--- config.mk ---
export PLATFORM = asap7
export DESIGN_NAME = uart_rx_ctrl_flat
export DESIGN_NICKNAME = d
export VERILOG_FILES = /design/src/rtl/uart_rx_pkg.sv /design/src/rtl/uart_rx_ctrl_if.sv /design/src/rtl/uart_rx_sampler.sv /design/src/rtl/uart_rx_ctrl.sv /design/src/flat_wrapper.sv
export SDC_FILE = /design/constraint.sdc
export NUM_CORES = 1
export LEC_CHECK = 0
export ABC_CLOCK_PERIOD_IN_PS = 310
export BUFFER_PORTS_ARGS = -buffer_cell BUFx2_ASAP7_75t_R
export CAP_MARGIN = 10
export CORE_MARGIN = 0.5
export CORE_UTILIZATION = 60
export CORNER = BC
export CTS_CLUSTER_DIAMETER = 10
export DETAILED_ROUTE_END_ITERATION = 16
export PLACE_DENSITY = 0.82
export SLEW_MARGIN = 40
export SYNTH_ARGS = -nofsm -noshare
export SYNTH_HDL_FRONTEND = slang
export SYNTH_SLANG_ARGS = --single-unit
--- constraint.sdc ---
# times in ps, capacitances in fF
create_clock -name clk -period 310 [get_ports clk]
set_input_delay 15.5 -clock clk [delete_from_list [all_inputs] [get_ports clk]]
set_output_delay 15.5 -clock clk [all_outputs]
set_load 0.5 [all_outputs]
--- src/rtl/uart_rx_pkg.sv ---
// uart_rx_pkg: frame states and constants shared by the UART receive controller
package uart_rx_pkg;
    typedef enum logic [2:0] {IDLE, START, DATA, PARITY, STOP} rx_state_e;
    localparam int PRESCALE_MIN = 6;
endpackage

--- src/rtl/uart_rx_ctrl_if.sv ---
// uart_rx_ctrl_if: serial line, frame config, datapath strobes and per-frame status
interface uart_rx_ctrl_if #(parameter int PRESCALE_WIDTH = 4);
    logic s_data_in;
    logic [PRESCALE_WIDTH-1:0] prescale_in;
    logic par_en_in;
    logic par_err_in;
    logic sampled_bit_out;
    logic deser_en_out;
    logic par_chk_en_out;
    logic busy_out;
    logic data_valid_out;
    logic parity_error_out;
    logic stop_error_out;
    modport master (
        output s_data_in, prescale_in, par_en_in, par_err_in,
        input  sampled_bit_out, deser_en_out, par_chk_en_out, busy_out,
               data_valid_out, parity_error_out, stop_error_out
    );
    modport slave (
        input  s_data_in, prescale_in, par_en_in, par_err_in,
        output sampled_bit_out, deser_en_out, par_chk_en_out, busy_out,
               data_valid_out, parity_error_out, stop_error_out
    );
endinterface

--- src/rtl/uart_rx_sampler.sv ---
// uart_rx_sampler: three mid-bit captures of the serial line and their majority vote
module uart_rx_sampler #(
    parameter int PRESCALE_WIDTH = 4
) (
    input  logic                      clk,
    input  logic                      res_n,
    input  logic                      s_data_in,
    input  logic [PRESCALE_WIDTH-1:0] edge_cnt,
    input  logic [PRESCALE_WIDTH-1:0] pe,
    output logic                      sampled_bit
);
    logic [2:0] cap_q, cap_d;
    logic [PRESCALE_WIDTH-1:0] mid;
    always_comb begin
        mid = pe >> 1;
        cap_d[0] = (edge_cnt == mid - PRESCALE_WIDTH'(1)) ? s_data_in : cap_q[0];
        cap_d[1] = (edge_cnt == mid) ? s_data_in : cap_q[1];
        cap_d[2] = (edge_cnt == mid + PRESCALE_WIDTH'(1)) ? s_data_in : cap_q[2];
    end
    always_ff @(posedge clk) begin
        if (!res_n) cap_q <= '0;
        else cap_q <= cap_d;
    end
    assign sampled_bit = (cap_q[0] & cap_q[1]) | (cap_q[0] & cap_q[2]) | (cap_q[1] & cap_q[2]);
endmodule

--- src/rtl/uart_rx_ctrl.sv ---
// uart_rx_ctrl: UART receive frame sequencer driving the deserializer and parity checker
module uart_rx_ctrl
    import uart_rx_pkg::*;
#(
    parameter int DATA_WIDTH     = 8,
    parameter int PRESCALE_WIDTH = 4
) (
    input logic           clk,
    input logic           res_n,
    uart_rx_ctrl_if.slave rx
);
    localparam int BW = $clog2(DATA_WIDTH + 3);
    localparam logic [PRESCALE_WIDTH-1:0] PMIN = PRESCALE_WIDTH'(PRESCALE_MIN);
    rx_state_e state_q, state_d;
    logic [PRESCALE_WIDTH-1:0] edge_cnt_q, edge_cnt_d, pe_q, pe_d, pe_even, mid;
    logic [BW-1:0] bit_cnt_q, bit_cnt_d;
    logic par_en_q, par_en_d, par_err_q, par_err_d;
    logic sb_q, sb_d, deser_q, deser_d, chk_q, chk_d;
    logic dv_q, dv_d, perr_q, perr_d, serr_q, serr_d;
    logic sampled_bit, start, wrap, done, stop_done;
    uart_rx_sampler #(.PRESCALE_WIDTH(PRESCALE_WIDTH)) u_sampler (
        .clk        (clk),
        .res_n      (res_n),
        .s_data_in  (rx.s_data_in),
        .edge_cnt   (edge_cnt_q),
        .pe         (pe_q),
        .sampled_bit(sampled_bit)
    );
    always_comb begin
        pe_even    = rx.prescale_in & ~PRESCALE_WIDTH'(1);
        mid        = pe_q >> 1;
        start      = state_q == IDLE && !rx.s_data_in;
        wrap       = edge_cnt_q == pe_q - PRESCALE_WIDTH'(1);
        done       = edge_cnt_q == mid + PRESCALE_WIDTH'(2);
        stop_done  = state_q == STOP && done;
        edge_cnt_d = (state_q == IDLE || wrap) ? '0 : edge_cnt_q + PRESCALE_WIDTH'(1);
        bit_cnt_d  = state_q == IDLE ? '0 : bit_cnt_q + BW'(wrap);
        pe_d       = start ? (pe_even < PMIN ? PMIN : pe_even) : pe_q;
        par_en_d   = start ? rx.par_en_in : par_en_q;
        par_err_d  = start ? 1'b0 : chk_q ? rx.par_err_in : par_err_q;
        sb_d       = (done && state_q != IDLE) ? sampled_bit : sb_q;
        deser_d    = state_q == DATA && done;
        chk_d      = state_q == PARITY && done;
        serr_d     = stop_done && !sampled_bit;
        perr_d     = stop_done && par_err_q;
        dv_d       = stop_done && sampled_bit && !par_err_q;
        state_d    = state_q;
        case (state_q)
            IDLE:    state_d = start ? START : IDLE;
            START:   state_d = (done && sampled_bit) ? IDLE : wrap ? DATA : START;
            DATA:    state_d = (wrap && bit_cnt_q == BW'(DATA_WIDTH)) ? (par_en_q ? PARITY : STOP) : DATA;
            PARITY:  state_d = wrap ? STOP : PARITY;
            // leave STOP in the cycle the status pulse is visible, freeing the line for the next frame
            STOP:    state_d = (dv_q || perr_q || serr_q) ? IDLE : STOP;
            default: state_d = IDLE;
        endcase
    end
    always_ff @(posedge clk) begin
        if (!res_n) begin
            state_q    <= IDLE;
            edge_cnt_q <= '0;
            bit_cnt_q  <= '0;
            pe_q       <= PMIN;
            par_en_q   <= 1'b0;
            par_err_q  <= 1'b0;
            sb_q       <= 1'b0;
            deser_q    <= 1'b0;
            chk_q      <= 1'b0;
            dv_q       <= 1'b0;
            perr_q     <= 1'b0;
            serr_q     <= 1'b0;
        end else begin
            state_q    <= state_d;
            edge_cnt_q <= edge_cnt_d;
            bit_cnt_q  <= bit_cnt_d;
            pe_q       <= pe_d;
            par_en_q   <= par_en_d;
            par_err_q  <= par_err_d;
            sb_q       <= sb_d;
            deser_q    <= deser_d;
            chk_q      <= chk_d;
            dv_q       <= dv_d;
            perr_q     <= perr_d;
            serr_q     <= serr_d;
        end
    end
    assign rx.sampled_bit_out  = sb_q;
    assign rx.deser_en_out     = deser_q;
    assign rx.par_chk_en_out   = chk_q;
    assign rx.busy_out         = state_q != IDLE;
    assign rx.data_valid_out   = dv_q;
    assign rx.parity_error_out = perr_q;
    assign rx.stop_error_out   = serr_q;
endmodule

--- src/flat_wrapper.sv ---
// flat-port wrapper written by rule: the top's interface ports become plain ports
module uart_rx_ctrl_flat import uart_rx_pkg::*;
#(
    parameter int DATA_WIDTH     = 8,
    parameter int PRESCALE_WIDTH = 4
)
  (clk, res_n, rx_s_data_in, rx_prescale_in, rx_par_en_in, rx_par_err_in, rx_sampled_bit_out, rx_deser_en_out, rx_par_chk_en_out, rx_busy_out, rx_data_valid_out, rx_parity_error_out, rx_stop_error_out);
  uart_rx_ctrl_if #(.PRESCALE_WIDTH(PRESCALE_WIDTH)) rx_i ();
  input logic clk;
  input logic res_n;
  input wire logic [$bits(rx_i.s_data_in)-1:0] rx_s_data_in;
  input wire logic [$bits(rx_i.prescale_in)-1:0] rx_prescale_in;
  input wire logic [$bits(rx_i.par_en_in)-1:0] rx_par_en_in;
  input wire logic [$bits(rx_i.par_err_in)-1:0] rx_par_err_in;
  output wire logic [$bits(rx_i.sampled_bit_out)-1:0] rx_sampled_bit_out;
  output wire logic [$bits(rx_i.deser_en_out)-1:0] rx_deser_en_out;
  output wire logic [$bits(rx_i.par_chk_en_out)-1:0] rx_par_chk_en_out;
  output wire logic [$bits(rx_i.busy_out)-1:0] rx_busy_out;
  output wire logic [$bits(rx_i.data_valid_out)-1:0] rx_data_valid_out;
  output wire logic [$bits(rx_i.parity_error_out)-1:0] rx_parity_error_out;
  output wire logic [$bits(rx_i.stop_error_out)-1:0] rx_stop_error_out;
  assign rx_i.s_data_in = rx_s_data_in;
  assign rx_i.prescale_in = rx_prescale_in;
  assign rx_i.par_en_in = rx_par_en_in;
  assign rx_i.par_err_in = rx_par_err_in;
  assign rx_sampled_bit_out = rx_i.sampled_bit_out;
  assign rx_deser_en_out = rx_i.deser_en_out;
  assign rx_par_chk_en_out = rx_i.par_chk_en_out;
  assign rx_busy_out = rx_i.busy_out;
  assign rx_data_valid_out = rx_i.data_valid_out;
  assign rx_parity_error_out = rx_i.parity_error_out;
  assign rx_stop_error_out = rx_i.stop_error_out;
  uart_rx_ctrl #(.DATA_WIDTH(DATA_WIDTH), .PRESCALE_WIDTH(PRESCALE_WIDTH)) u_core (.clk(clk), .res_n(res_n), .rx(rx_i));
endmodule
==> flow_summary.yaml, run 1 <==
layout:
  final_area_um2: 23.46
  layout-drive-gt1-share_pct: 36.41
  area_delta_synth_final_pct: 7.913
  final_cells: 228
  utilization_pct: 66.49
  fin_nets: 194
  final_cell_mix: "INVx1 (25), DFFHQNx1 (25), AND3x1 (21)"
  n_antenna_cell: 0
yosys:
  synth_top_area_share_pct: 33.53
  yosys.area_share.adder_pct: 0.6036
  netlist.top_cell.by_area: "DFFHQNx1"
  synth_comb_area_leader: "simple AND/OR/NAND/NOR gates"
  synth_xor_area_share_pct: 8.987
  yosys-top-cells-area: "DFFHQNx1 (34%), AND3x1 (8.5%), XNOR2x2 (5.2%)"
  ys_types: 32
  syn_avg_cell_area_um2: 0.1264
  yosysWarnings: 1
  synth-seq-cells: 25
  yosys.area_share.simple_pct: 28.44
  synth_compound_area_share_pct: 18.18
  synth.net_count: 181
  yosysSeqAreaShare_pct: 33.53
  syn_inst: 172
  netlist_area_um2: 21.74
sta:
  setup_tns_ps: 0
  finClkSkew_ps: 2.886
  relSlewSlack_pct: 80.30
  setup_viol: 0
  period_minus_slack_ps: 202.5
  worstMarginPinSlew_ps: 63.04
  post-route-period-util_pct: 65.32
  holdWs_ps: 2.495
  rsz0062_at_grt: "no"
  hold_viol: 0
  fin_ws_ps: 107.5
  fmax_mhz: 4939
  drv_slew: 0
place:
  dp_hpwl_um: 261.1
  post-place-cells: 222
  portBuffers: 14
  place_ws_ps: 107.1
  place_area_um2: 23.02
  place_congestion: 0.4753
power_and_ir_drop:
  peakVddDrop_mv: 2.904
  p_leak_nw: 15.10
  combPwrFrac_pct: 17.0
  power.switching_mw: 0.05956
  internal_power_mw: 0.1629
  clkPwrFrac_pct: 24.2
  power.density_nw_per_um2: 9482
  switching_share_pct: 26.78
  seqPwrFrac_pct: 58.9
  power_mw: 0.2224
clocking:
  clkLatencyLatePin_ps: 36
  cts-buffers-inserted: 3
  cts.repair.resized: 0
  htreeDepth: 1
  clk_path_buf_depth: 2
  clock-sinks: 25
  post_cts.repair.setup_buffers: 0
  path_clk_slew_ps: 30
  cts-root-buf: "BUFx2"
  tritoncts: "built"
routing:
  first_iter_violations: 34
  drc: 0
  avgRoutedWirePerCell_um: 1.474
  routed_via_density: 6.447
  drt_wl_total_um: 336
  detail_route.first_pass.iterations: 4
  postRouteAntennaNets: 0
  via_count: 1470
critical_path:
  worstPathRequired_ps: 339
  crit_type: "register to register"
  slowest_stage: "DFFHQNx1"
  worstPathMaxFanout: 7
  cpMostUsedCell: "AND4x2"
  cpPeakStageDelay_ps: 56
  cp.arrival_ps: 231
  end_kind: "register"
  crit_family: "simple AND/OR/NAND/NOR gates"
  path_cells: "INVx1 -> AND4x2 -> OA31x2 -> AND4x2 -> AND3x2"
  path_buf_inv: 1
  worstSetupStartpointType: "register"
die:
  initial_core_util_pct: 61.61
  die_w_um: 7.019
  io_pins: 16
  coreArea_um2: 35.28
  die-area_um2: 49.27
  num_rows: 22
  die_y_um: 7.019
global_route:
  top_usage_layer: "M3"
  grt_pass1_wl_um: 566
  track_usage_pct: 9.067
  m3_usage_pct: 19.47
  grt_max_degree: 14
  grt_overflow_total: 0
  grt_pass1_vias: 1365
  grt_use_m2_pct: 19.40
  grt_use_m4_pct: 1.535
run_status:
  status: "complete, no violations"
job:
  drv_cap: 0
worst_hold_path:
  hp-class: "primary input to register"
==> kinds of logic (layout without fill, tap and decap cells) <==
group	Yosys count	after routing
AO/OA/AOI/OAI	32	32
XOR/XNOR	12	12
adder cells (fa/ha/maj)	1	1
buffers and inverters	35	47
flip-flops	25	25
AND/OR/NAND/NOR	67	67
==> path summary, 6_finish.rpt <==
check,end,startpoint,depth (start not counted),slack (ps)
setup / recovery,u_core.rx.data_valid_out,u_core.edge_cnt_q[3],5,108
hold / removal,u_core.u_sampler.cap_q[1],rx_s_data_in,2,2
setup reg to reg,u_core.rx.data_valid_out,u_core.edge_cnt_q[3],5,108
hold reg to reg,u_core.rx.data_valid_out,u_core.par_err_q,1,38
==> state kept, by name, summed over array words and instances, names as in the netlist <==
| register | cells |
|---|---|
| u_core.state_q | 3 |
| u_core.edge_cnt_q | 4 |
| u_core.par_err_q | 1 |
| u_core.rx.stop_error_out | 1 |
| u_core.pe_q | 3 |
| u_core.rx.sampled_bit_out | 1 |
| u_core.u_sampler.cap_q | 3 |
| u_core.par_en_q | 1 |
| u_core.rx.par_chk_en_out | 1 |
| u_core.rx.data_valid_out | 1 |
| u_core.rx.parity_error_out | 1 |
| u_core.bit_cnt_q | 4 |
| u_core.rx.deser_en_out | 1 |
==> layout make-up <==
class                      instances  area, um^2
inverter                          27       1.210
clock buffer                       4      0.2916
tap                               44       1.283
timing repair buffer              16       1.166
sequential                        25       7.290
multi-input combinational        112       12.22
fill                             193       11.82
==> power by group through the flow <==
stage          sequential [mW]  clock (mW)  combinational (mW)
2_1_floorplan            0.132           0              0.0381
3_3_place_gp             0.136           0              0.0364
3_5_place_dp             0.136           0              0.0369
4_1_cts                  0.131      0.0542              0.0373
5_1_grt                  0.131      0.0577              0.0392
6_report                 0.131      0.0538              0.0377
==> cell usage after synthesis <==
library cell,instances
DFFHQNx1,25
INVx1,25
AND3x1,21
AND2x2,10
NAND2x1,8
OR3x1,8
AO21x1,7
OA21x2,7
XNOR2x2,7
AND4x1,6
BUFx6f,6
OA211x2,6
OR2x2,4
OR4x1,4
OA31x2,3
OAI21x1,3
XOR2x2,3
AND4x2,2
AOI21x1,2
BUFx2,2
INVx2,2
AND3x2,1
AND5x1,1
AO221x1,1
AO22x1,1
AO31x2,1
AOI211x1,1
MAJx2,1
NAND3x1,1
NOR2x1,1
XNOR2x1,1
XOR2x1,1
==> layer usage <==
layer	routed length, um	up-vias
M1	-	606
M2	132	789
M3	174	62
M4	14	13
M5	14	0
M6	0	0
M7	0	-
==> repair_timing <==
action                     in CTS  in global routing
hold buffers                    1                  1
hold endpoints to repair        1                  1
setup endpoints to repair       0                  0
No activity file was read; power rests on OpenSTA's default activity.
==> run 2: changes to the inputs <==
--- a/config.mk
+++ b/config.mk
@@ -5,15 +5,15 @@
 export SDC_FILE = /design/constraint.sdc
 export NUM_CORES = 1
 export LEC_CHECK = 0
-export ABC_CLOCK_PERIOD_IN_PS = 310
+export ABC_CLOCK_PERIOD_IN_PS = 162
 export BUFFER_PORTS_ARGS = -buffer_cell BUFx2_ASAP7_75t_R
 export CAP_MARGIN = 10
 export CORE_MARGIN = 0.5
-export CORE_UTILIZATION = 60
+export CORE_UTILIZATION = 53
 export CORNER = BC
 export CTS_CLUSTER_DIAMETER = 10
 export DETAILED_ROUTE_END_ITERATION = 16
-export PLACE_DENSITY = 0.82
+export PLACE_DENSITY = 0.77
 export SLEW_MARGIN = 40
 export SYNTH_ARGS = -nofsm -noshare
 export SYNTH_HDL_FRONTEND = slang
==> constraint.sdc (replaced) <==
# times in ps, capacitances in fF
create_clock -name clk -period 162 [get_ports clk]
set_input_delay 8.1 -clock clk [delete_from_list [all_inputs] [get_ports clk]]
set_output_delay 8.1 -clock clk [all_outputs]
set_load 0.5 [all_outputs]
==> flow_summary.yaml, run 2 (same netlist as run 1, synthesis figures left out) <==
job:
  drv_cap: 0
die:
  num_rows: 23
  initial_core_util_pct: 55.41
  die_w_um: 7.404
  io_pins: 16
  coreArea_um2: 39.23
  die_y_um: 7.404
  die-area_um2: 54.82
critical_path:
  path_cells: "BUFx6f -> XNOR2x1 -> AND4x1 -> OA21x2 -> OA211x2 -> OA31x2"
  end_kind: "register"
  cpPeakStageDelay_ps: 44
  r2r_setup_slack_ps: -22
  startpoint: "u_core.pe_q[2]"
  worstPathRequired_ps: 192
  slowest_stage: "DFFHQNx1"
  worstPathMaxFanout: 8
  crit_type: "register to register"
  worstReg2RegStart: "u_core.pe_q[2]"
  worstSetupStartpointType: "register"
  cp.arrival_ps: 214
  reg2reg_to: "u_core.state_q[1]"
  rr_worst_depth: 6
  path_buf_inv: 1
  crit_family: "compound AO/OA/AOI/OAI gates"
layout:
  area_delta_synth_final_pct: 24.08
  layout-drive-gt1-share_pct: 49.77
  n_antenna_cell: 0
  final_cells: 263
  fin_nets: 227
  final_cell_mix: "BUFx3 (25), INVx1 (24), BUFx2 (23)"
  top_regs: "u_core.bit_cnt_q (4), u_core.edge_cnt_q (4)"
  num-fill-cells: 213
  final_area_um2: 26.97
  final_common_cell: "BUFx3"
clocking:
  clk_path_buf_depth: 2
  cts-root-buf: "BUFx2"
  cts-buffers-inserted: 3
  clock-sinks: 25
  clkLatencyLatePin_ps: 38
  path_clk_slew_ps: 35
  tritoncts: "built"
  htreeDepth: 1
place:
  place_congestion: 0.5180
  place_ws_ps: -24.50
  dp_hpwl_um: 308.9
  post-place-cells: 246
  portBuffers: 14
  place_area_um2: 25.22
power_and_ir_drop:
  power.density_nw_per_um2: 18130
  peakVddDrop_mv: 5.817
  p_leak_nw: 19.73
sta:
  hold_viol: 0
  post-route-period-util_pct: 113.6
  worstMarginPinSlew_ps: 43.33
  fmax_mhz: 5434
  finClkSkew_ps: 3.863
  holdWs_ps: 4.116
  relSlewSlack_pct: 86.46
  setup_viol: 20
  period_minus_slack_ps: 184.0
  drv_slew: 0
  rsz0062_at_grt: "yes"
  fin_ws_ps: -22.04
worst_hold_path:
  hold-path-cell-count: 3
  hp-class: "primary input to register"
  min_from: "res_n"
  worstHoldEndpoint: "u_core.rx.deser_en_out"
global_route:
  m3_usage_pct: 22.59
  grt_overflow_total: 0
  track_usage_pct: 9.907
  top_usage_layer: "M3"
  grt_pass1_vias: 1554
  grt_max_degree: 15
  grt_use_m2_pct: 21.24
  grt_use_m4_pct: 0.9685
  grt_pass1_wl_um: 652
run_status:
  violations: "setup timing"
  status: "finished with violations"
routing:
  routed_via_density: 6.262
  avgRoutedWirePerCell_um: 1.506
  first_iter_violations: 44
  drc: 0
  drt_wl_total_um: 396
  detail_route.first_pass.iterations: 2
  via_count: 1647
  postRouteAntennaNets: 0
run 2: worst max-delay path by stage:
| stage | to | slack, ps | cells past startpoint |
|---|---|---|---|
| finish | u_core.state_q[1] | -22 | 6 |
| global route | u_core.state_q[1] | -27 | 6 |
| global placement | u_core.rx.data_valid_out | -23 | 5 |
| floorplan | u_core.rx.data_valid_out | -19 | 6 |
| CTS | u_core.state_q[1] | -22 | 6 |
| detailed placement | u_core.rx.data_valid_out | -24 | 5 |
run 2: layer usage:
metal	vias up	part of all wire (%)	wire length [um]
M4	15	6.3	25
M5	0	2.5	10
M6	0	0	0
M1	671	-	-
M2	885	37	147
M7	-	0	0
M3	76	54	213
run 2: worst register-to-register path: stages (launching register included):
cell      delay, ps
DFFHQNx1         44
BUFx6f           17
XNOR2x1          20
AND4x1           29
OA21x2           25
OA211x2          23
OA31x2           18
run 2: metrics by stage:
stage	total power, mW	setup TNS, ps	utilization, %
finish	0.4890	-247.3	68.75
global route	0.4986	-335.2	68.75
CTS	0.4882	-233.5	68.23
detailed placement	0.3460	-306.3	64.29
global placement	0.3446	-277.4	64.29
floorplan	0.3260	-116.5	-
run 2: report_power, final:
part | internal (mW) | switching, mW | total [mW]
Clock | 0.0676 | 0.0761 | 0.144
Sequential | 0.241 | 0.00583 | 0.246
Combinational | 0.0552 | 0.0438 | 0.0990
run 2: cell type report:
cell class / count / area (um^2) / area share, %
repair buffers: 49 / 4.228 / 15.68
multi-input cells: 112 / 12.33 / 45.73
clock buffers: 4 / 0.4520 / 1.676
well taps: 46 / 1.341 / 4.973
inverters: 27 / 1.239 / 4.595
flip-flops and latches: 25 / 7.377 / 27.35
run 2: repair_timing:
item / in CTS / in global routing
endpoints found under the setup margin: 20 / 20
gates resized for setup: 6 / 2
setup buffers: 6 / 2
hold buffers: 6 / 0
pin swaps: 5 / 6
hold endpoints to repair: 8 / 0
==> run 3: changes to the inputs <==
--- a/config.mk
+++ b/config.mk
@@ -5,15 +5,14 @@
 export SDC_FILE = /design/constraint.sdc
 export NUM_CORES = 1
 export LEC_CHECK = 0
-export ABC_CLOCK_PERIOD_IN_PS = 162
+export ABC_CLOCK_PERIOD_IN_PS = 180
 export BUFFER_PORTS_ARGS = -buffer_cell BUFx2_ASAP7_75t_R
 export CAP_MARGIN = 10
-export CORE_MARGIN = 0.5
-export CORE_UTILIZATION = 53
+export CORE_UTILIZATION = 59
 export CORNER = BC
 export CTS_CLUSTER_DIAMETER = 10
 export DETAILED_ROUTE_END_ITERATION = 16
-export PLACE_DENSITY = 0.77
+export PLACE_DENSITY = 0.81
 export SLEW_MARGIN = 40
 export SYNTH_ARGS = -nofsm -noshare
 export SYNTH_HDL_FRONTEND = slang
==> constraint.sdc (replaced) <==
# times in ps, capacitances in fF
create_clock -name clk -period 180 [get_ports clk]
set_input_delay 9 -clock clk [delete_from_list [all_inputs] [get_ports clk]]
set_output_delay 9 -clock clk [all_outputs]
set_load 0.5 [all_outputs]
==> flow_summary.yaml, run 3 (same netlist as run 1, synthesis figures left out) <==
run_status:
  status: "finished with violations"
  violations: "setup timing"
clocking:
  cts-buffers-inserted: 3
  tritoncts: "built"
  htreeDepth: 1
  clk_path_buf_depth: 2
  clock-sinks: 25
  cts-root-buf: "BUFx2"
  path_clk_slew_ps: 30
  clkLatencyLatePin_ps: 36
place:
  place_congestion: 0.4976
  dp_hpwl_um: 312.5
  portBuffers: 14
routing:
  postRouteAntennaNets: 0
  via_count: 1532
  detail_route.first_pass.iterations: 2
  first_iter_violations: 32
  drc: 0
  routed_via_density: 6.177
  avgRoutedWirePerCell_um: 1.532
  drt_wl_total_um: 380
die:
  die-area_um2: 65.12
  initial_core_util_pct: 61.06
  num_rows: 22
  die_w_um: 8.070
  coreArea_um2: 35.60
  io_pins: 16
  die_y_um: 8.070
critical_path:
  worstPathRequired_ps: 209
  cp.arrival_ps: 211
  startpoint: "u_core.pe_q[2]"
  worstSetupStartpointType: "register"
  crit_type: "register to register"
  worstReg2RegStart: "u_core.pe_q[2]"
  worstPathMaxFanout: 8
  end_kind: "register"
sta:
  drv_slew: 0
  relSlewSlack_pct: 84.87
  rsz0062_at_grt: "yes"
  fmax_mhz: 5481
  finClkSkew_ps: 2.640
  post-route-period-util_pct: 101.4
  hold_viol: 0
  worstMarginPinSlew_ps: 48.41
  period_minus_slack_ps: 182.4
  setup_viol: 3
  holdWs_ps: 3.042
  fin_ws_ps: -2.445
  setup_tns_ps: -4.659
power_and_ir_drop:
  power.density_nw_per_um2: 15460
  combPwrFrac_pct: 19.7
  seqPwrFrac_pct: 57.0
  clkPwrFrac_pct: 23.3
  internal_power_mw: 0.2885
  power.switching_mw: 0.1041
  switching_share_pct: 26.51
  p_leak_nw: 17.88
  peakVddDrop_mv: 4.585
layout:
  layout-drive-gt1-share_pct: 45.10
  final_cell_mix: "INVx1 (24), AND3x1 (21), BUFx2 (21), DFFHQNx1 (21), BUFx3 (17)"
  top_regs: "u_core.bit_cnt_q (4), u_core.edge_cnt_q (4)"
  final_common_cell: "INVx1"
  fin_nets: 214
  n_antenna_cell: 0
  num-fill-cells: 186
  area_delta_synth_final_pct: 16.83
global_route:
  grt_pass1_wl_um: 646
  grt_max_degree: 14
  grt_overflow_total: 0
  track_usage_pct: 7.567
  grt_pass1_vias: 1574
job:
  drv_cap: 0
worst_hold_path:
  hp-class: "primary input to register"
  min_from: "rx_prescale_in[2]"
-- run 3: cell count changes in the layout (fill, tap and decap cells not counted), sizes merged --
cell,before,now
BUF,53,40
-- run 3: critical path: stages, from the launching register on --
cell	delay [ps]
DFFHQNx1	43
BUFx6f	17
XOR2x2	26
AND3x1	21
OA21x2	25
OA211x2	22
OA31x2	18
-- run 3: metal layers --
metal  vias to the layer above  wire [um]  GRT usage [%]
M2                         805        136          15.48
M7                           -          0              0
M5                           0         10          2.247
M4                          13         27          1.385
M1                         646          -              -
M3                          68        205          17.24
M6                           0          0              0
-- run 3: what timing repair did --
item | 4_1_cts | 5_1_grt
setup buffers | 0 | 1
pin swaps | 2 | 8
hold buffers | 3 | 0
gates resized for setup | 2 | 2
hold endpoints to repair | 6 | 0
endpoints found under the setup margin | 6 | 13
-- run 3: final timing paths --
| check | cells past startpoint | end | slack (ps) |
|---|---|---|---|
| worst max-delay path | 6 | u_core.state_q[1] | -2 |
| worst min-delay path | 3 | u_core.pe_q[2] | 3 |
| worst min register to register | 1 | u_core.rx.data_valid_out | 40 |
| worst max register to register | 6 | u_core.state_q[1] | -2 |
-- run 3: power by group through the flow --
stage / clock network (mW) / logic [mW] / registers, mW
floorplan: 0 / 0.0656 / 0.228
global placement: 0 / 0.0752 / 0.231
detailed placement: 0 / 0.0761 / 0.232
CTS: 0.0927 / 0.0773 / 0.223
global route: 0.0985 / 0.0801 / 0.224
finish: 0.0916 / 0.0774 / 0.224
-- run 3: cell type report --
| class | instances | area [um^2] | share of cell area, % |
|---|---|---|---|
| tap | 44 | 1.283 | 5.052 |
| inverter | 27 | 1.239 | 4.879 |
| clock buffer | 4 | 0.2916 | 1.148 |
| sequential | 25 | 7.348 | 28.93 |
| timing repair buffer | 36 | 3.018 | 11.88 |
| multi-input combinational | 112 | 12.22 | 48.11 |
-- run 3: per-stage QoR --
| stage | utilization [%] | power (mW) | setup slack, ps | instance area (um^2) | std cells |
|---|---|---|---|---|---|
| 3_3_place_gp | 69.37 | 0.3064 | -5.646 | 24.70 | 240 |
| 6_report | 71.34 | 0.3926 | -2.445 | 25.40 | 248 |
| 2_1_floorplan | - | 0.2934 | -0.5737 | 21.78 | 172 |
| 5_1_grt | 71.34 | 0.4027 | -6.961 | 25.40 | 248 |
| 4_1_cts | 71.01 | 0.3933 | -1.446 | 25.28 | 247 |
| 3_5_place_dp | 69.37 | 0.3077 | -7.852 | 24.70 | 240 |
